===== src/rtl/nbbpu_controller.sv =====
//------------------------------------------------------------------------------
// nbbpu_controller: multi-cycle fetch/decode/execute/memory/writeback sequencer
// Revision: 1.0
//------------------------------------------------------------------------------
`default_nettype none

module nbbpu_controller #(
  parameter int TIMEOUT_CYCLES = 255
) (
  input  logic        clock,
  input  logic        reset,
  output logic        instr_req,
  input  logic        instr_ready,
  input  logic [15:0] instr_data,
  output logic [15:0] instruction,
  input  logic        alu_z0,
  output logic        data_req,
  output logic        data_we,
  input  logic        data_ready,
  output logic        reg_write,
  output logic        pc_enable,
  output logic        pc_select,
  output logic        halted,
  output logic        fault,
  output logic [2:0]  state
);

  localparam int          CNT_W      = (TIMEOUT_CYCLES < 2) ? 1 : $clog2(TIMEOUT_CYCLES + 1);
  localparam logic [31:0] TIMEOUT_U  = 32'(TIMEOUT_CYCLES);

  localparam logic [2:0] S_IDLE      = 3'd0;
  localparam logic [2:0] S_FETCH     = 3'd1;
  localparam logic [2:0] S_DECODE    = 3'd2;
  localparam logic [2:0] S_EXECUTE   = 3'd3;
  localparam logic [2:0] S_MEMORY    = 3'd4;
  localparam logic [2:0] S_WRITEBACK = 3'd5;
  localparam logic [2:0] S_HALT      = 3'd6;
  localparam logic [2:0] S_FAULT     = 3'd7;

  localparam logic [3:0] OP_JUMP  = 4'h8;
  localparam logic [3:0] OP_BR0   = 4'h9;
  localparam logic [3:0] OP_BR1   = 4'hA;
  localparam logic [3:0] OP_RSVD  = 4'hB;
  localparam logic [3:0] OP_LOAD  = 4'hC;
  localparam logic [3:0] OP_STORE = 4'hD;

  logic [2:0]       state_q,  state_d;
  logic [15:0]      instr_q,  instr_d;
  logic             branch_q, branch_d;
  logic [CNT_W-1:0] wait_q,   wait_d;

  logic [3:0] opcode;
  logic       is_branch;
  logic       is_mem;
  logic       timeout_hit;

  assign opcode    = instr_q[15:12];
  assign is_branch = (opcode == OP_BR0) || (opcode == OP_BR1);
  assign is_mem    = (opcode == OP_LOAD) || (opcode == OP_STORE);

  // Fires on the wait cycle that would bring the count up to the limit.
  assign timeout_hit = (TIMEOUT_U != 32'd0) && ((32'(wait_q) + 32'd1) == TIMEOUT_U);

  always_ff @(posedge clock) begin
    if (reset) begin
      state_q  <= S_IDLE;
      instr_q  <= 16'h0000;
      branch_q <= 1'b0;
      wait_q   <= '0;
    end else begin
      state_q  <= state_d;
      instr_q  <= instr_d;
      branch_q <= branch_d;
      wait_q   <= wait_d;
    end
  end

  // Wait counter defaults to zero, so it is already clear on entry to FETCH/MEMORY.
  always_comb begin
    state_d  = state_q;
    instr_d  = instr_q;
    branch_d = branch_q;
    wait_d   = '0;
    case (state_q)
      S_IDLE: state_d = S_FETCH;
      S_FETCH: begin
        if (instr_ready) begin
          instr_d = instr_data;
          state_d = S_DECODE;
        end else if (timeout_hit) begin
          state_d = S_FAULT;
        end else begin
          wait_d = wait_q + CNT_W'(1);
        end
      end
      S_DECODE: state_d = (opcode == OP_RSVD) ? S_HALT : S_EXECUTE;
      S_EXECUTE: begin
        if (is_branch) begin
          branch_d = alu_z0;
        end
        state_d = is_mem ? S_MEMORY : S_WRITEBACK;
      end
      S_MEMORY: begin
        if (data_ready) begin
          state_d = S_WRITEBACK;
        end else if (timeout_hit) begin
          state_d = S_FAULT;
        end else begin
          wait_d = wait_q + CNT_W'(1);
        end
      end
      S_WRITEBACK: state_d = S_FETCH;
      default: state_d = state_q;
    endcase
  end

  always_comb begin
    instr_req = 1'b0;
    data_req  = 1'b0;
    data_we   = 1'b0;
    reg_write = 1'b0;
    pc_enable = 1'b0;
    pc_select = 1'b0;
    halted    = 1'b0;
    fault     = 1'b0;
    case (state_q)
      S_FETCH: instr_req = 1'b1;
      S_MEMORY: begin
        data_req = 1'b1;
        data_we  = (opcode == OP_STORE);
      end
      S_WRITEBACK: begin
        pc_enable = 1'b1;
        reg_write = !(is_branch || (opcode == OP_STORE));
        pc_select = (opcode == OP_JUMP) || (is_branch && branch_q);
      end
      S_HALT: halted = 1'b1;
      S_FAULT: begin
        halted = 1'b1;
        fault  = 1'b1;
      end
      default: ;
    endcase
  end

  assign state       = state_q;
  assign instruction = instr_q;

endmodule

`default_nettype wire


===== config.mk =====
export PLATFORM = ihp-sg13g2
export DESIGN_NAME = nbbpu_controller
export DESIGN_NICKNAME = d
export VERILOG_FILES = /design/src/rtl/nbbpu_controller.sv
export SDC_FILE = /design/constraint.sdc
export NUM_CORES = 1
export LEC_CHECK = 0
export BUFFER_PORTS_ARGS = -buffer_cell sg13g2_buf_2
export CORE_MARGIN = 25
export CORE_UTILIZATION = 36
export CTS_BUF_LIST = sg13g2_buf_2
export DETAILED_ROUTE_END_ITERATION = 10
export PLACE_DENSITY = 0.68
export SYNTH_ARGS = -nofsm -noshare
export SYNTH_HDL_FRONTEND = slang
export SYNTH_SLANG_ARGS = --single-unit

===== constraint.sdc =====
create_clock -name clock -period 1.1 [get_ports clock]
set_input_delay 0.055 -clock clock [delete_from_list [all_inputs] [get_ports clock]]
set_output_delay 0.055 -clock clock [all_outputs]
set_load 0.05 [all_outputs]

; ---- Word level (Yosys, flattened, before mapping)
; Index checks and enable logic that the tools add are counted.
[word_totals]
reg_bits = 28
in_bits = 21
output_inout_bits = 27
word_cells = 50
[op_classes]
add_sub_neg = 2
eq_ne = 14
mux = 18
n_reduce_logical = 12
[op_table]
columns = cell, count
row1 = $eq 4x4->1 const B, 6
row2 = $mux 8, 3
row3 = $pmux 8 s2, 1
row4 = $pmux 3 s5, 1
row5 = $eq 3x3->1 const B, 4
row6 = $mux 3, 4
row7 = $add 8x1->9 const B, 1
row8 = $eq 9x8->1 const B, 1
row9 = $mux 1, 9
row10 = $add 8x1->8 const B, 1
row11 = $eq 3x2->1 const B, 2
row12 = $reduce_bool 5->1, 1
row13 = $logic_or 1x1->1, 4
row14 = $reduce_and 2->1, 2
row15 = $reduce_or 2->1, 2
row16 = $eq 3x1->1 const B, 1
row17 = $logic_not 3->1, 1
row18 = $logic_and 1x1->1, 1
row19 = $logic_not 1->1, 1

; ---- Logic depth before layout (Yosys ltp)
; Gate-level depths: netlist (run 1).
[logic_depth]
depth_word = 5
depth_mapped = 6
mapped_depth_nobuf = 4

; ---- Worst setup path after synthesis (run 1)
; No wires, ideal clock.
[synth_timing]
kind = register -> output
start = reg state_q[1] (netlist: state[1])
end = out pc_select
arrival_time_ns = 1.324
required_ns = 1.045
slack_ns = -0.279
path_stages_with_launch = 4
path_buffers = 1
cell_sequence = dfrbpq_1 -> buf_1 -> nand3b_1 -> nor4_1
[synth_between]
elab_chain_len = 2
[synth_lines]
columns = item, line_no
row1 = from (decl), 47  ; logic [2:0] state_q, state_d;
row2 = from (signal assigned), 71  ; state_q <= state_d;
row3 = $eq 3x3->1, 126  ; case (state_q)
row4 = $mux 1, 126
row5 = to (decl), 22  ; output logic pc_select,
; No other way between the ends.

; ---- Worst setup path after layout (run 1)
[layout_timing]
start = reg state_q[0] (netlist: state[0])
end = out reg_write
[layout_between]
elab_chain_len = 2
[layout_lines]
columns = item, line_no
row1 = $eq 3x3->1, 126
row2 = $mux 1, 126
row3 = to (decl), 20  ; output logic reg_write,
; No other way between the ends.

==> impl_metrics.yaml, run 1 <==
synth:
  synth-compound-area-share_pct: 10.3
  synthSimpleGateAreaFrac_pct: 28.9
  synth_xor_area_share_pct: 3.21
  synthTopCellsByCount: "dfrbpq_1 (28), a21oi_1 (23), nand2_1 (23)"
  ys_types: 27
  synth_top_area_share_pct: 50.5
  yosys_warnings: 1
  synth.avg_cell_area_um2: 16.0
  yosys_register_bits: 28
  syn_inst: 170
  ys_top_cells_by_area: "dfrbpq_1 (51%), a21oi_1 (7.7%), nand2b_1 (7.0%), nand2_1 (6.1%), nor2_1 (3.7%)"
  synth-seq-area-share_pct: 50.5
  synth_flop_cell: "dfrbpq_1"
  synth_area_mm2: 0.00271
  yosys.area.top_type: "dfrbpq_1"
  synth.most_common_cell: "dfrbpq_1"
  synth_comb_area_leader: "simple AND/OR/NAND/NOR gates"
  synthMuxAreaShare_pct: 0
floorplan:
  core_mm2: 0.00715
  die_y_um: 137
  io_pins: 48
  taps: 0
  start_util_pct: 38.0
  die_x_um: 137
  rows: 22
  die-area_mm2: 0.0187
detailed_routing:
  ant_nets: 0
  drtPass1Iterations: 4
  vias_per_cell: 4.93
  vias: 1390
  drt-initial-drc-count: 71
  wirelength_um: 5730
  drc: 0
  wire_per_inst_um: 20.3
cells_and_area:
  finalNonFillerCells: 282
  nets: 302
  final_area_mm2: 0.00378
  drive_above_1_share_pct: 25.2
  final_util_pct: 52.8
  antenna_cells: 0
  area_delta_synth_final_pct: 39.1
run_status:
  status: "finished, final reports clean"
sta:
  max_freq_mhz: 1000
  drv_fanout: 0
  setup_viol: 0
  fin_crit_ps: 1000
  report.final.slew_viol_count: 0
  relSlewSlack_pct: 90.9
  hold_viol: 0
  worst_slack_ps: 99.9
  finClkSkew_ps: 1.25
  period_share_pct: 90.9
  worst-slew-pin-transition_ps: 227
placement:
  dp_slack_ps: 113
  dp_hpwl_um: 4440
  gp_congestion: 0.518
  port_buffers: 47
  dp_cells: 252
  placed_area_mm2: 0.00337
worst_setup_path:
  path_class: "register to output pin"
  max_stage_delay_ps: 250
  cp-end-kind: "output pin"
  crit_slowest_cell: "dfrbpq_2"
  cp_cell_sequence: "nand3b_1, buf_1, a21oi_1, buf_4"
  crit_arrival_ps: 950
  start_kind: "register"
  path_max_fanout: 7
  required_ps: 1040
cts:
  cts.sinks: 28
  cts_tree: "done"
  cts_root_buf: "buf_2"
  cts_made_buffers: 5
  cts.clk_slew.worst_paths_ps: 80
  clockBufferDepth: 2
  cts_max_level: 2
  clock_latency_ps: 210
hold_path:
  hold_path_class: "input pin to register"
pwr:
  leakagePower_nw: 224
  ir_drop_uv: 6790
  finalPower_mw: 2.09
  p_per_area_mw_per_mm2: 553
job:
  maxCapViolations: 0
grt:
  top_usage_layer: "Metal2"
  use_metal4_pct: 0
  first_global_vias: 1441
  overflow: 0
  antenna_found_initial: 0
  grt_use_total_pct: 4.04
  grt_pass1_wl_um: 8730
  gr-usage-metal3_pct: 6.80
  grt_max_degree: 9
  use_metal2_pct: 9.67
## placed cells by master, fill, tap and decap left out, types with 5 or more instances in the layout
cell type,count
dfrbpq_2,5
inv_1,8
nand2b_1,21
dfrbpq_1,23
tiehi,28
dlygate4sd3_1,17
a21oi_1,23
buf_1,20
nand2_1,23
nor2_1,13
nor2b_1,5
o21ai_1,5
buf_2,53
## worst max-delay path, delay by kind of cell (launching register included)
| family | cells | cell delay [ps] |
|---|---|---|
| AOI/OAI and AO/OA | 1 | 70 |
| buffers and inverters | 2 | 250 |
| DFF | 1 | 250 |
| and+or+nand+nor | 1 | 170 |
## metrics by stage
step                      TNS (ps)  hold slack [ps]
final                            0             17.6
after global routing         -17.6             9.89
after CTS                        0             1.58
after detailed placement         0              231
after global placement           0              229
after floorplan              -12.9              161
## final cells by class
class / instances / area [um^2]
fill: 432 / 3370
inverter: 9 / 50.8
tie: 28 / 203
multi-input combinational: 123 / 1180
clock buffer: 8 / 72.6
timing repair buffer: 86 / 889
sequential: 28 / 1380
## final timing paths
kind                            slack, ps       from              end  cells after the start
worst min-delay path                   20      reset         branch_q                      2
worst max-delay path                  100   state[0]        reg_write                      4
worst min register to register        300  wait_q[0]        wait_q[0]                      1
worst max register to register        100   state[2]  instruction[14]                      5
## state kept, by name, summed over array words and instances, names as in the netlist
name	flops
branch_q	1
instruction	16
wait_q	8
state	3
## where the power goes
group	total [mW]	internal, mW	switching [mW]
Combinational	0.298	0.131	0.166
Clock	0.362	0.144	0.218
Sequential	1.43	1.41	0.0211
## routing by layer
| metal | vias up | routed length, um |
|---|---|---|
| Metal1 | 777 | - |
| Metal2 | 605 | 3030 |
| Metal3 | 8 | 2660 |
| Metal4 | 0 | 34 |
| Metal5 | - | 0 |
## logic make-up (layout without fill, tap and decap cells)
family          after synthesis  in the layout
xor+xnor                      6              6
simple gates                 87             87
compound gates               30             30
other cells                   1             28
buf+inv                      18            103
flops                        28             28
## timing repair
item,4_1_cts,5_1_grt
endpoints found under the setup margin,1,3
setup buffers,2,3
resized for setup,0,6
pin swaps,0,0
hold endpoints to repair,16,1
hold buffers,16,1
Power figures use the tool's default switching activity.
==> inputs of run 2 (changes only) <==
--- a/config.mk
+++ b/config.mk
@@ -11,6 +11,7 @@
 export CTS_BUF_LIST = sg13g2_buf_2
 export DETAILED_ROUTE_END_ITERATION = 10
 export PLACE_DENSITY = 0.68
+export RECOVER_POWER = 50
 export SYNTH_ARGS = -nofsm -noshare
 export SYNTH_HDL_FRONTEND = slang
 export SYNTH_SLANG_ARGS = --single-unit
==> run 2 against run 1 <==
First-iteration DRC count increased by 13%. Count of clock-buffer cells in the layout unchanged. Fmax decreased by 0.78%. Global-route usage is the same. Core utilization shrank 0.30 points. Largest cell class unchanged. Die area did not move. Via count up 0.43%. Sequential power about the same. Critical path type is now register to register. Hold slack improved by 3.4 ps. Critical path depth is 1 higher. Clock skew grew 1.8 ps.
==> impl_metrics.yaml, run 2 (same netlist as run 1, synthesis figures left out) <==
worst_setup_path:
  crit_start: "state[2]"
  crit_arrival_ps: 1110
  required_ps: 1200
  path_max_fanout: 8
  cp-end-kind: "register"
  r2r-start: "state[2]"
  path_class: "register to register"
  start_kind: "register"
cts:
  cts.clk_slew.worst_paths_ps: 80
  clockBufferDepth: 2
  cts_tree: "done"
  cts_root_buf: "buf_2"
  cts_made_buffers: 5
  cts_max_level: 2
  clock_latency_ps: 210
  cts.sinks: 28
grt:
  grt_max_degree: 9
  grt_pass1_wl_um: 8730
  first_global_vias: 1441
  grt_use_total_pct: 4.04
  antenna_found_initial: 0
  overflow: 0
placement:
  placed_area_mm2: 0.00337
  dp_slack_ps: 113
  port_buffers: 47
  dp_hpwl_um: 4440
  gp_congestion: 0.518
floorplan:
  taps: 0
  core_mm2: 0.00715
  rows: 22
  die_y_um: 137
  start_util_pct: 38.0
  die_x_um: 137
  io_pins: 48
  die-area_mm2: 0.0187
hold_path:
  hold_path_class: "input pin to register"
  min-delay-start: "reset"
cells_and_area:
  final_area_mm2: 0.00375
  nets: 302
  largest_reg_flops: 16
  antenna_cells: 0
  seqCellArea_mm2: 0.00138
  layout_commonest_cell: "buf_2"
  area_delta_synth_final_pct: 38.3
  layout_common_cells: "buf_2 (41), buf_1 (32), tiehi (28)"
  multi_input_area_mm2: 0.00118
  fillCellCount: 433
  drive_above_1_share_pct: 20.9
detailed_routing:
  drt-initial-drc-count: 80
  wirelength_um: 5720
  vias_per_cell: 4.95
  drtPass1Iterations: 4
  drc: 0
  wire_per_inst_um: 20.3
  vias: 1396
  ant_nets: 0
sta:
  report.final.slew_viol_count: 0
  fin_crit_ps: 1010
  worst_slack_ps: 92.0
  drv_fanout: 0
  worst-slew-pin-transition_ps: 241
  finClkSkew_ps: 3.08
  setup_viol: 0
  hold_viol: 0
  max_freq_mhz: 992
  period_share_pct: 91.6
  relSlewSlack_pct: 90.4
pwr:
  ir_drop_uv: 6800
  leakagePower_nw: 225
  p_per_area_mw_per_mm2: 554
run_status:
  status: "finished, final reports clean"
job:
  maxCapViolations: 0
run 2: metal layers:
metal / vias to the layer above / GRT usage [%] / routed length [um]
Metal1: 778 / - / -
Metal2: 604 / 9.67 / 2920
Metal3: 14 / 6.80 / 2690
Metal4: 0 / 0 / 112
Metal5: - / 0 / 0
run 2: where the power goes:
| part | switching (mW) | internal [mW] |
|---|---|---|
| sequential | 0.0210 | 1.41 |
| clock | 0.216 | 0.143 |
| combinational | 0.166 | 0.127 |
| total | 0.403 | 1.68 |
run 2: area by class of cell:
type / instances / area share [%]
clock buffer: 8 / 1.93
inverter: 9 / 1.35
multi-input combinational: 123 / 31.4
sequential: 28 / 36.8
tie: 28 / 5.41
timing repair buffer: 86 / 23.1
run 2: repair_timing:
item | CTS | global route
setup buffers | 2 | 3
endpoints found under the setup margin | 1 | 3
hold buffers | 16 | 1
resized for setup | 0 | 6
hold endpoints to repair | 16 | 1
run 2: critical path, cell delays in order, from the launching register on:
cell	delay, ps
dfrbpq_2	230
nand2b_2	120
nor3_2	220
buf_2	180
nand2b_1	80
a21oi_1	60
run 2: worst paths after layout:
kind / to / slack, ps / depth (start not counted)
max reg2reg: instruction[14] / 90 / 5
min reg2reg: wait_q[0] / 300 / 1
min: branch_q / 20 / 2
max: instruction[14] / 90 / 5
run 2: through the flow:
stage,power [mW],cells,hold WS (ps),utilization (%),setup TNS (ps)
after floorplan,1.65,197,161,-,-12.9
after global placement,1.72,252,229,47.1,0
after detailed placement,1.72,252,231,47.1,0
after CTS,2.10,278,1.58,52.0,0
after global routing,2.16,282,9.89,52.5,-17.5
final,2.08,282,21.0,52.5,0
==> inputs of run 3 (changes only) <==
--- a/config.mk
+++ b/config.mk
@@ -12,6 +12,7 @@
 export DETAILED_ROUTE_END_ITERATION = 10
 export PLACE_DENSITY = 0.68
 export RECOVER_POWER = 50
+export REMOVE_ABC_BUFFERS = 1
 export SYNTH_ARGS = -nofsm -noshare
 export SYNTH_HDL_FRONTEND = slang
 export SYNTH_SLANG_ARGS = --single-unit
==> run 3 against run 2 <==
Register-to-register slack worse by 20 ps. Die area unchanged. Critical path depth down 1. Clock power down 21%. Design area down 0.44%. Core utilization down 0.23 points. First-iteration DRC count up 19%. Global-route usage about the same. Clock skew up 1.9 ps. Sequential share of layout area up 0.064 points. Count of clock-buffer cells in the layout down 3. Total power down 2.8%.
==> impl_metrics.yaml, run 3 (same netlist as run 1, synthesis figures left out) <==
placement:
  dp_hpwl_um: 4560
  placed_area_mm2: 0.00333
  dp_slack_ps: 97.8
  gp_congestion: 0.519
  port_buffers: 47
detailed_routing:
  vias: 1338
  drc: 0
  vias_per_cell: 4.83
  wire_per_inst_um: 21.1
  ant_nets: 0
  drt-initial-drc-count: 95
  drtPass1Iterations: 4
  wirelength_um: 5860
worst_setup_path:
  crit_family: "simple AND/OR/NAND/NOR gates"
  crit_buf_inv: 2
  r2r_cells: 6
  cp_cell_sequence: "buf_8, nand3b_1, nor4_2, buf_8"
  r2r_setup_slack_ps: 70
  crit_slowest_cell: "dfrbpq_2"
  cpMostUsedCell: "buf_8"
  endpoint: "pc_select"
  timing.rr.end: "wait_q[3]"
  max_stage_delay_ps: 230
  path_max_fanout: 5
  crit_start: "state[0]"
  crit_arrival_ps: 970
  r2r-start: "state[0]"
  start_kind: "register"
  cp.depth: 4
  cp-end-kind: "output pin"
  path_class: "register to output pin"
  required_ps: 1040
floorplan:
  die-area_mm2: 0.0187
  rows: 22
  die_y_um: 137
  core_mm2: 0.00715
  start_util_pct: 38.0
  die_x_um: 137
  io_pins: 48
  taps: 0
cells_and_area:
  layout_commonest_cell: "buf_2"
  nets: 300
  antenna_cells: 0
  fillCellCount: 418
  layout_common_cells: "buf_2 (43), tiehi (28), buf_1 (26)"
  area_delta_synth_final_pct: 37.7
  drive_above_1_share_pct: 21.3
  largest_reg_flops: 16
  final_area_mm2: 0.00374
pwr:
  leakagePower_nw: 231
  p_sw_uw: 385
  swShare_pct: 19.0
  pwr-share-clk_pct: 14.1
  p_per_area_mw_per_mm2: 541
  ir_drop_uv: 4130
  p_int_mw: 1.64
  comb_power_share_pct: 15.1
  power_frac_seq_pct: 70.8
cts:
  cts_max_level: 2
  clockBufferDepth: 2
  cts_tree: "done"
  cts_root_buf: "buf_2"
  clock_latency_ps: 200
  cts_made_buffers: 5
  cts.clk_slew.worst_paths_ps: 80
  cts.sinks: 28
grt:
  overflow: 0
  grt_use_total_pct: 4.05
  grt_pass1_wl_um: 8650
  antenna_found_initial: 0
  grt_max_degree: 9
  first_global_vias: 1354
sta:
  period_share_pct: 93.4
  fin_crit_ps: 1030
  hold_viol: 0
  report.final.slew_viol_count: 0
  worst_slack_ps: 72.4
  setup_viol: 0
  finClkSkew_ps: 5.00
  rsz0062_at_grt: "yes"
  drv_fanout: 0
  worst-slew-pin-transition_ps: 237
  relSlewSlack_pct: 90.6
  max_freq_mhz: 973
hold_path:
  min-delay-start: "instr_data[13]"
  min_path_cells: 3
  hold_path_class: "input pin to register"
run_status:
  status: "finished, final reports clean"
job:
  maxCapViolations: 0
run 3: cell type report:
type | count | area (um^2) | area share [%]
Sequential cell | 28 | 1380 | 36.8
Inverter | 9 | 49.0 | 1.31
Multi-Input combinational cell | 123 | 1180 | 31.5
Clock buffer | 5 | 45.4 | 1.21
Timing Repair Buffer | 84 | 887 | 23.7
Tie cell | 28 | 203 | 5.44
run 3: how the worst min path moves through the flow:
stage	endpoint	slack (ps)
after floorplan	instruction[4]	100
after global placement	instruction[9]	230
after detailed placement	instruction[10]	230
after CTS	instruction[6]	3
after global routing	instruction[13]	2
final	instruction[13]	20
run 3: power by group through the flow:
stage	Combinational, mW	Sequential, mW	Clock, mW
2_1_floorplan	0.0968	1.52	0
3_3_place_gp	0.252	1.46	0
3_5_place_dp	0.254	1.46	0
4_1_cts	0.263	1.43	0.304
5_1_grt	0.332	1.43	0.344
6_report	0.305	1.43	0.285
run 3: per-stage QoR:
stage | total power, mW | hold WS (ps) | cells | util [%] | TNS [ps]
2_1_floorplan | 1.61 | 105 | 188 | - | -4630
3_3_place_gp | 1.71 | 227 | 251 | 46.5 | 0
3_5_place_dp | 1.71 | 231 | 251 | 46.5 | 0
4_1_cts | 2.00 | 2.73 | 261 | 48.3 | -2.24
5_1_grt | 2.11 | 1.96 | 277 | 52.3 | -80.4
6_report | 2.02 | 18.0 | 277 | 52.3 | 0
run 3: repair_timing:
action                                  4_1_cts  5_1_grt
gates resized for setup                       2       16
endpoints found under the setup margin        2        7
pin swaps                                     0        3
setup buffers                                 1        5
hold buffers                                  4       11
cloned                                        0        0
hold endpoints to repair                      4       11
run 3: per-layer routing:
layer   global-route usage (%)  up-vias  routed length [um]
Metal5                       0        -                   0
Metal1                       -      771                   -
Metal3                    6.97        4                2610
Metal2                    9.51      563                3210
Metal4                       0        0                  39
run 3: worst reg2reg max path: stages, from the launching register on:
cell,delay (ps)
dfrbpq_2,220
buf_8,80
buf_1,80
nor2b_2,60
a22oi_1,90
or4_1,290
nor2_1,80
